<file path="src/rtl/jk_bank_pkg.sv">
// Shared mode encoding for the JK register bank.
package jk_bank_pkg;

   typedef enum logic [1:0] {
      MODE_JK = 2'b00,
      MODE_UP = 2'b01,
      MODE_DN = 2'b10,
      MODE_LD = 2'b11
   } mode_t;

endpackage : jk_bank_pkg

</file>
<file path="src/rtl/jk_cell.sv">
// Single JK storage cell: reset, per-bit clear/set, clock enable, JK action.
module jk_cell (
   input  logic Clk,
   input  logic R_N,
   input  logic R,
   input  logic S,
   input  logic En,
   input  logic J,
   input  logic K,
   output logic Q
);

   logic r_q;

   // Priority: bank reset, clear, set, enable gate, then JK behaviour.
   always_ff @(posedge Clk) begin
      if (!R_N) begin
         r_q <= 1'b0;
      end else if (R) begin
         r_q <= 1'b0;
      end else if (S) begin
         r_q <= 1'b1;
      end else if (En) begin
         case ({J, K})
            2'b00:   r_q <= r_q;
            2'b01:   r_q <= 1'b0;
            2'b10:   r_q <= 1'b1;
            default: r_q <= ~r_q;
         endcase
      end
   end

   assign Q = r_q;

endmodule : jk_cell

</file>
<file path="src/rtl/jk_register_bank.sv">
// Bank of WIDTH JK cells acting as JK register, modulo up/down counter or loader.
module jk_register_bank
   import jk_bank_pkg::*;
#(
   parameter int unsigned WIDTH   = 4,
   parameter int unsigned MODULUS = 2 ** WIDTH
) (
   input  logic             Clk,
   input  logic             R_N,
   input  logic [WIDTH-1:0] S,
   input  logic [WIDTH-1:0] R,
   input  logic             En,
   input  logic [1:0]       Mode,
   input  logic [WIDTH-1:0] J,
   input  logic [WIDTH-1:0] K,
   input  logic [WIDTH-1:0] D,
   output logic [WIDTH-1:0] Q,
   output logic [WIDTH-1:0] Q_N,
   output logic             TC
);

   // Compares are WIDTH+1 bits wide so MODULUS = 2**WIDTH is representable.
   localparam logic [WIDTH:0]   C_MOD   = (WIDTH + 1)'(MODULUS);
   localparam logic [WIDTH:0]   C_TOP   = C_MOD - 1'b1;
   localparam logic [WIDTH-1:0] C_TOP_Q = C_TOP[WIDTH-1:0];

   mode_t            w_mode;
   logic [WIDTH-1:0] w_q;
   logic [WIDTH:0]   w_q_ext;
   logic [WIDTH-1:0] w_next;
   logic [WIDTH-1:0] w_j;
   logic [WIDTH-1:0] w_k;

   assign w_mode  = mode_t'(Mode);
   assign w_q_ext = {1'b0, w_q};

   // Next bank value for the counter and load modes.
   always_comb begin
      w_next = w_q;
      case (w_mode)
         MODE_UP: begin
            if (w_q_ext >= C_TOP) w_next = '0;
            else                  w_next = w_q + 1'b1;
         end
         MODE_DN: begin
            if (w_q == '0 || w_q_ext >= C_MOD) w_next = C_TOP_Q;
            else                               w_next = w_q - 1'b1;
         end
         MODE_LD: w_next = D;
         default: w_next = w_q;
      endcase
   end

   // Counter/load modes force each cell via J=next, K=~next; R/S win inside the cell.
   always_comb begin
      w_j = '0;
      w_k = '0;
      if (w_mode == MODE_JK) begin
         w_j = J;
         w_k = K;
      end else begin
         w_j = w_next;
         w_k = ~w_next;
      end
   end

   genvar g;
   generate
      for (g = 0; g < WIDTH; g++) begin : g_cell
         jk_cell u_cell (
            .Clk (Clk),
            .R_N (R_N),
            .R   (R[g]),
            .S   (S[g]),
            .En  (En),
            .J   (w_j[g]),
            .K   (w_k[g]),
            .Q   (w_q[g])
         );
      end
   endgenerate

   assign Q   = w_q;
   assign Q_N = ~w_q;
   assign TC  = R_N && En &&
                (((w_mode == MODE_UP) && (w_q_ext == C_TOP)) ||
                 ((w_mode == MODE_DN) && (w_q == '0)));

endmodule : jk_register_bank

</file>
<file path="config.mk">
export PLATFORM = ihp-sg13g2
export DESIGN_NAME = jk_register_bank
export DESIGN_NICKNAME = d
export VERILOG_FILES = /design/src/rtl/jk_bank_pkg.sv /design/src/rtl/jk_cell.sv /design/src/rtl/jk_register_bank.sv
export SDC_FILE = /design/constraint.sdc
export NUM_CORES = 1
export LEC_CHECK = 0
export BUFFER_PORTS_ARGS = -buffer_cell sg13g2_buf_2
export CORE_AREA = 30 30 93 96
export CTS_BUF_LIST = sg13g2_buf_8
export CTS_CLUSTER_DIAMETER = 30
export DETAILED_ROUTE_END_ITERATION = 6
export DIE_AREA = 0 0 123 126
export GPL_ROUTABILITY_DRIVEN = 1
export GPL_TIMING_DRIVEN = 0
export SYNTH_ARGS = -nofsm -noshare
export SYNTH_HDL_FRONTEND = slang
export SYNTH_HIERARCHICAL = 1
export SYNTH_SLANG_ARGS = --single-unit
</file>
<file path="constraint.sdc">
create_clock -name Clk -period 3.36 [get_ports Clk]
set_clock_uncertainty 0.2 [all_clocks]
set_input_delay 0.84 -clock Clk [delete_from_list [all_inputs] [get_ports Clk]]
set_output_delay 0.84 -clock Clk [all_outputs]
set_load 0.03 [all_outputs]
</file>
* Word level (Yosys, flattened, before mapping) *
Index checks and enable logic that the tools add are counted.

operators by class
  eq/ne operators = 16
  bitwise logic cells = 7
  reductions and logical operators = 24
  mux-type cells = 17
  order comparisons = 2
  add/subtract/negate cells = 2

operators by type and width
  kind                                                               number
  2-to-1 mux 4 bit                                                   4
  equality test 2 bit, second input constant                         6
  case mux 1 bit (3 select lines)                                    4
  case mux 4 bit (3 select lines)                                    1
  equality test 2 x 1 -> 1 bit, second input constant                5
  logical NOT 2 bit                                                  5
  2-to-1 mux 1 bit                                                   8
  != test 2 bit, second input constant                               4
  NOT 4 bit                                                          2
  AND reduction 2 bit                                                4
  nonzero test 2 bit                                                 4
  OR reduction 2 bit                                                 4
  greater-or-equal comparator 4 x 5 -> 1 bit, second input constant  1
  NOT 1 bit                                                          5
  adder 4 x 1 -> 4 bit, second input constant                        1
  equality test 4 bit, second input constant                         1
  greater-or-equal comparator 4 bit, second input constant           1
  logical AND 1 bit                                                  4
  logical NOT 4 bit                                                  1
  subtractor 4 x 1 -> 4 bit, second input constant                   1
  logical OR 1 bit                                                   2

word-level totals
  logic and storage cells = 72
  input port bits = 25
  register bits after elaboration = 4

* Depth between registers and ports, before layout *
Gate-level depths: netlist (run 1).

  word-level depth = 10
  depth in mapped cells = 7

* Hierarchy *
The synthesis (run 1) kept the hierarchy.

by module, submodules not included
  module            cells each  instances  area an instance (µm²)
  jk_register_bank  51          1          480.6
  jk_cell           8           4          112.5

* Worst setup path after synthesis (run 1) *
Ideal clock, no wire load.

  kind = input to output
  start point = in Mode[0]
  end point = out TC
  arrival time = 1.377 ns
  path slack = 0.943 ns
  stages on the path = 3
  path buffers = 0
  path through = nor2b_2 nand4_1 a21oi_1

on the way
  longest elaborated chain between the ends = 4
  elaborated cells on any way between the ends = 6

ends and longest elaborated chain
  item                                                                        RTL line                                        source
  start, declared                                                             jk_register_bank.sv:13                          input logic [1:0] Mode,
  equality test 2 x 1 -> 1 bit / equality test 2 bit (equally long branches)  jk_register_bank.sv:86, jk_register_bank.sv:87
  logical AND 1 bit (on tied branches)                                        jk_register_bank.sv:86, jk_register_bank.sv:87
  logical OR 1 bit (*)                                                        jk_register_bank.sv:86                          (((w_mode == MODE_UP) && (w_q_ext == C_TOP)) ||
  logical AND 1 bit (*)                                                       jk_register_bank.sv:85                          assign TC = R_N && En &&
  end, declared                                                               jk_register_bank.sv:19                          output logic TC

Every way passes the cells marked *; elsewhere a longest branch is shown, timed or not.

* Worst setup path after layout (run 1) *
Ends and elaborated chain as after synthesis.

==> results.md, run 1 <==
- Total power draw: 203.5 uW
- Wire length the detailed router placed on Metal2: 1720 um
- Total wire length: 3034 um
- Distinct cells, synth: 22
- Maximum vdd drop: 0.001028 V
- LEAKAGE: 174.0 nW
- Tightest slew margin relative to the limit: 0.8844
- Yosys warns: 7
- Core footprint: 0.004010 mm^2
- Cell types occupying the most area after synthesis: dfrbpq_1, a221oi_1, nand2_1, and2_1, nor2_1
- Area fraction of the dominant cell type after synthesis: 0.2106
- Clock insertion delay at the later pin of the skew report: 0.12 ns
- Run status: finished, final reports clean
- Worst flop-to-flop path startpoint: g_cell[0].u_cell/Q
- Number of flip-flops in the largest register: 4
- Critical Path AT: 1.50 ns
- Crit path capture type: output pin
- Combined area of all synthesized cells: 930.8 um^2
- Tapcell count: 0
- Compound-cell area share of the yosys netlist: 0.2572
- Endpoint with the worst hold slack: g_cell[0].u_cell/Q
- Setup CP Type: input pin to output pin
- Slew @ Worst Pin: 0.2898 ns
- Final Core Density: 0.3317
- Via count: 622
- HP Class: flop to flop
- Min cycle time layout: 2.541 ns
- Initial cell density of the core: 0.2321
- Worst R2R End: g_cell[3].u_cell/Q
- Simple logic cell fraction of the synthesized area: 0.4075
- Total length of routed Metal3 wires: 1307 um
- Buffer type at the clock tree root: buf_8
- Cts bufs inserted: 3
- Count of max-cap constraint violations: 0
- Quantity of I/O buffers inserted on ports: 33
- Dpl hpwl: 2713 um
- Total setup violations reported at the end of the flow: 0
- Initial antenna violation count: 0
- Number of max-fanout violations in the final report: 0
- Startpoint of the tightest hold check path: g_cell[0].u_cell/Q
- Ratio of cells with drive above 1 in the final layout: 0.3252
- Post-CTS Setup Inserts: 0
- Synthesis-to-finish area growth: 42.89%
- IO Count: 34
- Sequential cell area fraction in the yosys report: 0.2106
- Remaining antenna violation count after routing: 0
- R2r worst-path depth: 8
- Total number of H-tree levels: 1
- Number of fill cells: 281
- Hold Vio Cnt, Final: 0
- Worst-path clk slew: 0.02 ns
- Mapped Cells: 83
- Cell accounting for the most synthesized area: dfrbpq_1
- Flops & latches, synth: 4
- Number of pins with negative max-slew slack in the final report: 0
- Largest net degree at the start of global routing: 9
- GR Overflow Total: 0
- Post-Route Setup TNS: 0 ns
- Data required time of the critical path: 2.32 ns
- Sequential cell area: 196.0 um^2
- Area of the die: 0.01550 mm^2
- Area used by multi-input combinational logic: 653.2 um^2
- DRC errors left: 0
- Final Cycle Share: 0.7562
- Wire per inst: 24.67 um
- Number of sinks driven by the clock tree: 4
- Power Dens Cells: 153.0 mW/mm^2
- Post-Synthesis Net Count: 108
- Iteration-0 DRC count of the detailed router: 35
- Standard-cell rows: 17
- CTS Hold Bufs: 0
- Top fanout value on the critical path: 7
- Kind of launch point of the worst setup path: input pin
- Maximum achievable frequency: 393.6 MHz
- Syn avg cell area: 11.21 um^2
- Height of the chip: 126 um
- TritonCTS clock tree: done
- DRT Pass-1 Iters: 4
- Total global routing track utilization: 0.02738
- Multiplexer fraction of the synthesized cell area: 0.02145
- Post-detailed-route via-to-cell ratio: 5.057
- Die span in x: 123 um
- Xor/xnor share of the synthesized area: 0.01560
- Last weighted congestion value of the routability-driven placer: 0.5332
- Wire length of the first global-routing pass: 4521 um
- Metal4 wire length: 6 um
- Number of antenna repair diodes: 0
- Final net count: 150
- Number of buffers between clock root and the deepest sink: 2
- Post_cts resized: 0
- Number of global-route vias before repair: 677
- RSZ-0062 raised after global routing: false
- Reg2Reg Setup Slack: 1.93 ns
- Main combinational cell family by area after synthesis: simple AND/OR/NAND/NOR gates
- Cell depth of the worst min-delay path: 2
[stage by stage]
stage               hold slack, ns  area [um^2]  worst slack [ns]  std cells
floorplan                   0.2202        930.8            0.9434         83
global placement            0.1555         1230            0.8254        116
CTS                         0.1858         1330            0.7998        123
finish                      0.1818         1330            0.8192        123
global route                0.1980         1330            0.7217        123
detailed placement          0.1802         1259            0.8053        120
[cell usage after synthesis]
| master | number |
|---|---|
| nand2_1 | 10 |
| nor2_1 | 8 |
| and2_1 | 7 |
| inv_1 | 7 |
| a221oi_1 | 6 |
| a22oi_1 | 5 |
| nand2b_1 | 5 |
| nor2b_1 | 5 |
| o21ai_1 | 5 |
| dfrbpq_1 | 4 |
| tiehi | 4 |
| a21oi_1 | 3 |
| nand3_1 | 3 |
| a21o_1 | 2 |
| nor2b_2 | 2 |
| buf_4 | 1 |
| mux2_2 | 1 |
| nand3b_1 | 1 |
| nand4_1 | 1 |
| nor3_1 | 1 |
| or2_1 | 1 |
| xnor2_1 | 1 |
[cell type report]
cell class / instances / area share
multi-input combinational: 67 / 0.4911
timing repair buffer: 37 / 0.2469
sequential: 4 / 0.1473
inverter: 7 / 0.02865
clock buffer: 3 / 0.05321
buffer: 1 / 0.01091
tie: 4 / 0.02183
[worst max-delay path by stage]
stage	startpoint	endpoint	cells after the start
final	Mode[0]	TC	5
after floorplan	Mode[0]	TC	3
after CTS	Mode[0]	TC	5
after detailed placement	Mode[0]	TC	5
after global routing	Mode[0]	TC	5
after global placement	Mode[0]	TC	5
[cell families (layout without fill, tap and decap cells)]
family	Yosys count	after routing
and+or+nand+nor	44	44
xor gates and xnor gates	1	1
DFF	4	4
buffers and inverters	8	48
other	4	4
AOI/OAI and AO/OA	21	21
muxes	1	1
[metal layers]
layer,GRT usage,vias up,share of wire
Metal5,0,-,0
Metal1,-,366,-
Metal4,0,0,0.0020
Metal2,0.06543,254,0.57
Metal3,0.04638,2,0.43
[critical path, cell delays in order]
cell	delay (ns)
buf_2	0.08
nor2b_2	0.18
nand4_1	0.17
a21oi_1	0.10
buf_2	0.13
[placed cells by master (no fill, tap or decap), drive strengths merged]
cell type / instances
a21o: 2
a21oi: 3
dfrbpq: 4
nand3: 3
o21ai: 5
and2: 7
nand2: 10
nand2b: 5
tiehi: 4
a221oi: 6
nor3: 1
or2: 1
a22oi: 5
nor2: 8
buf: 41
nor2b: 7
nand4: 1
nand3b: 1
inv: 7
mux2: 1
xnor2: 1
[report_power, final]
part	internal [mW]	total, mW	switching [mW]
Clock	0.0652	0.0817	0.0164
Combinational	0.0247	0.0519	0.0271
Sequential	0.0679	0.0699	0.00199
Total	0.158	0.203	0.0455
No activity file was read; power rests on OpenSTA's default activity.
==> inputs of run 2 (changes only) <==
--- a/config.mk
+++ b/config.mk
@@ -5,6 +5,7 @@
 export SDC_FILE = /design/constraint.sdc
 export NUM_CORES = 1
 export LEC_CHECK = 0
+export ABC_AREA = 1
 export BUFFER_PORTS_ARGS = -buffer_cell sg13g2_buf_2
 export CORE_AREA = 30 30 93 96
 export CTS_BUF_LIST = sg13g2_buf_8
==> constraint.sdc (replaced) <==
create_clock -name Clk -period 2.3 [get_ports Clk]
set_clock_uncertainty 0.2 [all_clocks]
set_input_delay 0.575 -clock Clk [delete_from_list [all_inputs] [get_ports Clk]]
set_output_delay 0.575 -clock Clk [all_outputs]
set_load 0.03 [all_outputs]
==> run 2 against run 1 <==
Against the previous run: final cell count grew 19%; sequential power grew 47%; total power grew 49%; hold slack gained 0.067 ns; synthesized area grew 14%; via count grew 6.6%; register-to-register slack lost 0.89 ns; non-clock buffer count shrank 4; critical path type unchanged; critical endpoint unchanged; largest cell class unchanged; highest routed layer unchanged.
==> results.md, run 2 <==
- Run status: finished, final reports clean
- Mapped Cells: 109
- Clock insertion delay at the later pin of the skew report: 0.12 ns
- Library cell with the highest instance count after synthesis: nand2_1
- Final Non-Filler Cells: 146
- LEAKAGE: 162.7 nW
- Initial antenna violation count: 0
- Most used standard cells in the synthesized netlist: nand2_1, inv_1, nand3_1, nor2b_1, nand2_2
- Last weighted congestion value of the routability-driven placer: 0.5494
- Final net count: 173
- Total global routing track utilization: 0.02783
- Cell types occupying the most area after synthesis: dfrbpq_1, nand2_1, nand3_1, nor2b_1, nand2_2
- Iteration-0 DRC count of the detailed router: 18
- Number of fill cells: 296
- Commonest register cell after synthesis: dfrbpq_1
- Number of global-route vias before repair: 672
- Number of flip-flops in the largest register: 4
- Sequential cell area fraction in the yosys report: 0.1846
- Dpl hpwl: 2767 um
- Hold Vio Cnt, Final: 0
- Yosys warns: 7
- Library cell appearing most often on the critical path: buf_2
- Most common cell after layout, fill and taps aside: buf_2
- Post-placement cell count: 143
- Wire per inst: 20.73 um
- Crit path capture type: output pin
- Height of the chip: 126 um
- Distinct cells, synth: 17
- RSZ-0062 raised after global routing: false
- Data required time of the critical path: 1.52 ns
- Largest net degree at the start of global routing: 9
- Post-detailed-route via-to-cell ratio: 4.541
- DRC errors left: 0
- Buffer type at the clock tree root: buf_8
- Total setup violations reported at the end of the flow: 0
- Core footprint: 0.004010 mm^2
- Total wire length: 3026 um
- Area of the die: 0.01550 mm^2
- TritonCTS clock tree: done
- Die span in x: 123 um
- Commonest cells after routing, fill and taps aside: buf_2, nand2_1, inv_1
- Hold Slack: 0.2492 ns
- Number of sinks driven by the clock tree: 4
- Final Cycle Share: 0.8380
- Cts bufs inserted: 3
- Combined area of all synthesized cells: 0.001061 mm^2
- Standard-cell rows: 17
- Tightest slew margin relative to the limit: 0.9200
- Cell accounting for the most synthesized area: dfrbpq_1
- DRT Pass-1 Iters: 4
- Number of pins with negative max-slew slack in the final report: 0
- Master of the slowest instance on the critical path: buf_2
- Number of antenna repair diodes: 0
- Worst-path clk slew: 0.02 ns
- Ratio of cells with drive above 1 in the final layout: 0.3836
- Remaining antenna violation count after routing: 0
- Area fraction of the dominant cell type after synthesis: 0.1846
- Quantity of I/O buffers inserted on ports: 33
- Post-Route Setup TNS: 0 ns
- Post-Synthesis Net Count: 134
- Via count: 663
- Post-CTS Setup Inserts: 0
- Initial cell density of the core: 0.2647
- HP Class: flop to flop
- Cell-by-cell listing of the critical path: buf_2 -> inv_2 -> nand2_1 -> nor2_1 -> nand2_2 -> a21oi_1 -> buf_2
- Flops & latches, synth: 4
- Number of max-fanout violations in the final report: 0
- Critical Path AT: 1.15 ns
- IO Count: 34
- Number of buffer and inverter stages on the critical path: 3
- Total number of H-tree levels: 1
- Number of buffers between clock root and the deepest sink: 2
- Synthesis-to-finish area growth: 35.56%
- GR Overflow Total: 0
- Top fanout value on the critical path: 3
- Post_cts resized: 0
- Count of max-cap constraint violations: 0
- Power Dens Cells: 211.0 mW/mm^2
- Slew @ Worst Pin: 0.2006 ns
- Setup CP Type: input pin to output pin
- CP delay by family, top: simple AND/OR/NAND/NOR gates
- CTS Hold Bufs: 0
- Maximum achievable frequency: 518.9 MHz
- Min cycle time layout: 1.927 ns
- Delay contributed by the slowest stage of the critical path: 0.13 ns
- Maximum vdd drop: 0.001162 V
- Wire length of the first global-routing pass: 4586 um
- Kind of launch point of the worst setup path: input pin
- Tapcell count: 0
- Syn avg cell area: 9.738 um^2
run 2: worst paths after layout:
check | startpoint | to | slack, ns | depth (start not counted)
setup reg to reg | g_cell[0].u_cell/Q | g_cell[1].u_cell/Q | 1.04 | 9
hold reg to reg | g_cell[2].u_cell/Q | g_cell[2].u_cell/Q | 0.25 | 4
setup / recovery | Mode[0] | TC | 0.37 | 7
hold / removal | g_cell[2].u_cell/Q | g_cell[2].u_cell/Q | 0.25 | 4
run 2: cell families (layout without fill, tap and decap cells):
logic type,count (synthesis),in the layout,share of synthesized area
xor+xnor,1,1,0.01368
buf+inv,22,59,0.1231
compound gates,5,5,0.04274
simple gates,73,73,0.6085
other cells,4,4,0.02735
flops,4,4,0.1846
run 2: per-layer routing:
layer	share of wire	vias to the layer above	routed length (um)	global-route usage
Metal4	0.0066	0	20	0
Metal1	-	401	-	-
Metal2	0.56	258	1683	0.07081
Metal5	0	-	0	0
Metal3	0.44	4	1322	0.04390
run 2: stage by stage:
step	instance area, um^2	total power, mW	setup slack (ns)	util
2_1_floorplan	1061	0.1517	0.4799	-
3_3_place_gp	1361	0.1798	0.3709	0.3394
3_5_place_dp	1368	0.1822	0.3554	0.3412
4_1_cts	1439	0.3071	0.3577	0.3588
5_1_grt	1439	0.3185	0.3170	0.3588
6_report	1439	0.3036	0.3727	0.3588
run 2: tightest hold or removal path, stage by stage, from the launching register on:
cell      delay [ns]
dfrbpq_1        0.21
nand2_1         0.06
nand2_1         0.04
nor2b_1         0.06
nor2b_1         0.04
run 2: where the power goes:
group,switching (mW),internal (mW),total [mW]
registers,0.00451,0.0990,0.103
logic,0.0413,0.0363,0.0776
clock network,0.0270,0.0954,0.122
total,0.0728,0.231,0.304
run 2: cell type report:
type | instances | area, um^2 | share of cell area
inverters | 22 | 130.6 | 0.09079
tie cells | 4 | 29.03 | 0.02018
repair buffers | 34 | 306.6 | 0.2131
flip-flops and latches | 4 | 196.0 | 0.1362
clock buffers | 3 | 70.76 | 0.04918
multi-input cells | 79 | 705.8 | 0.4905
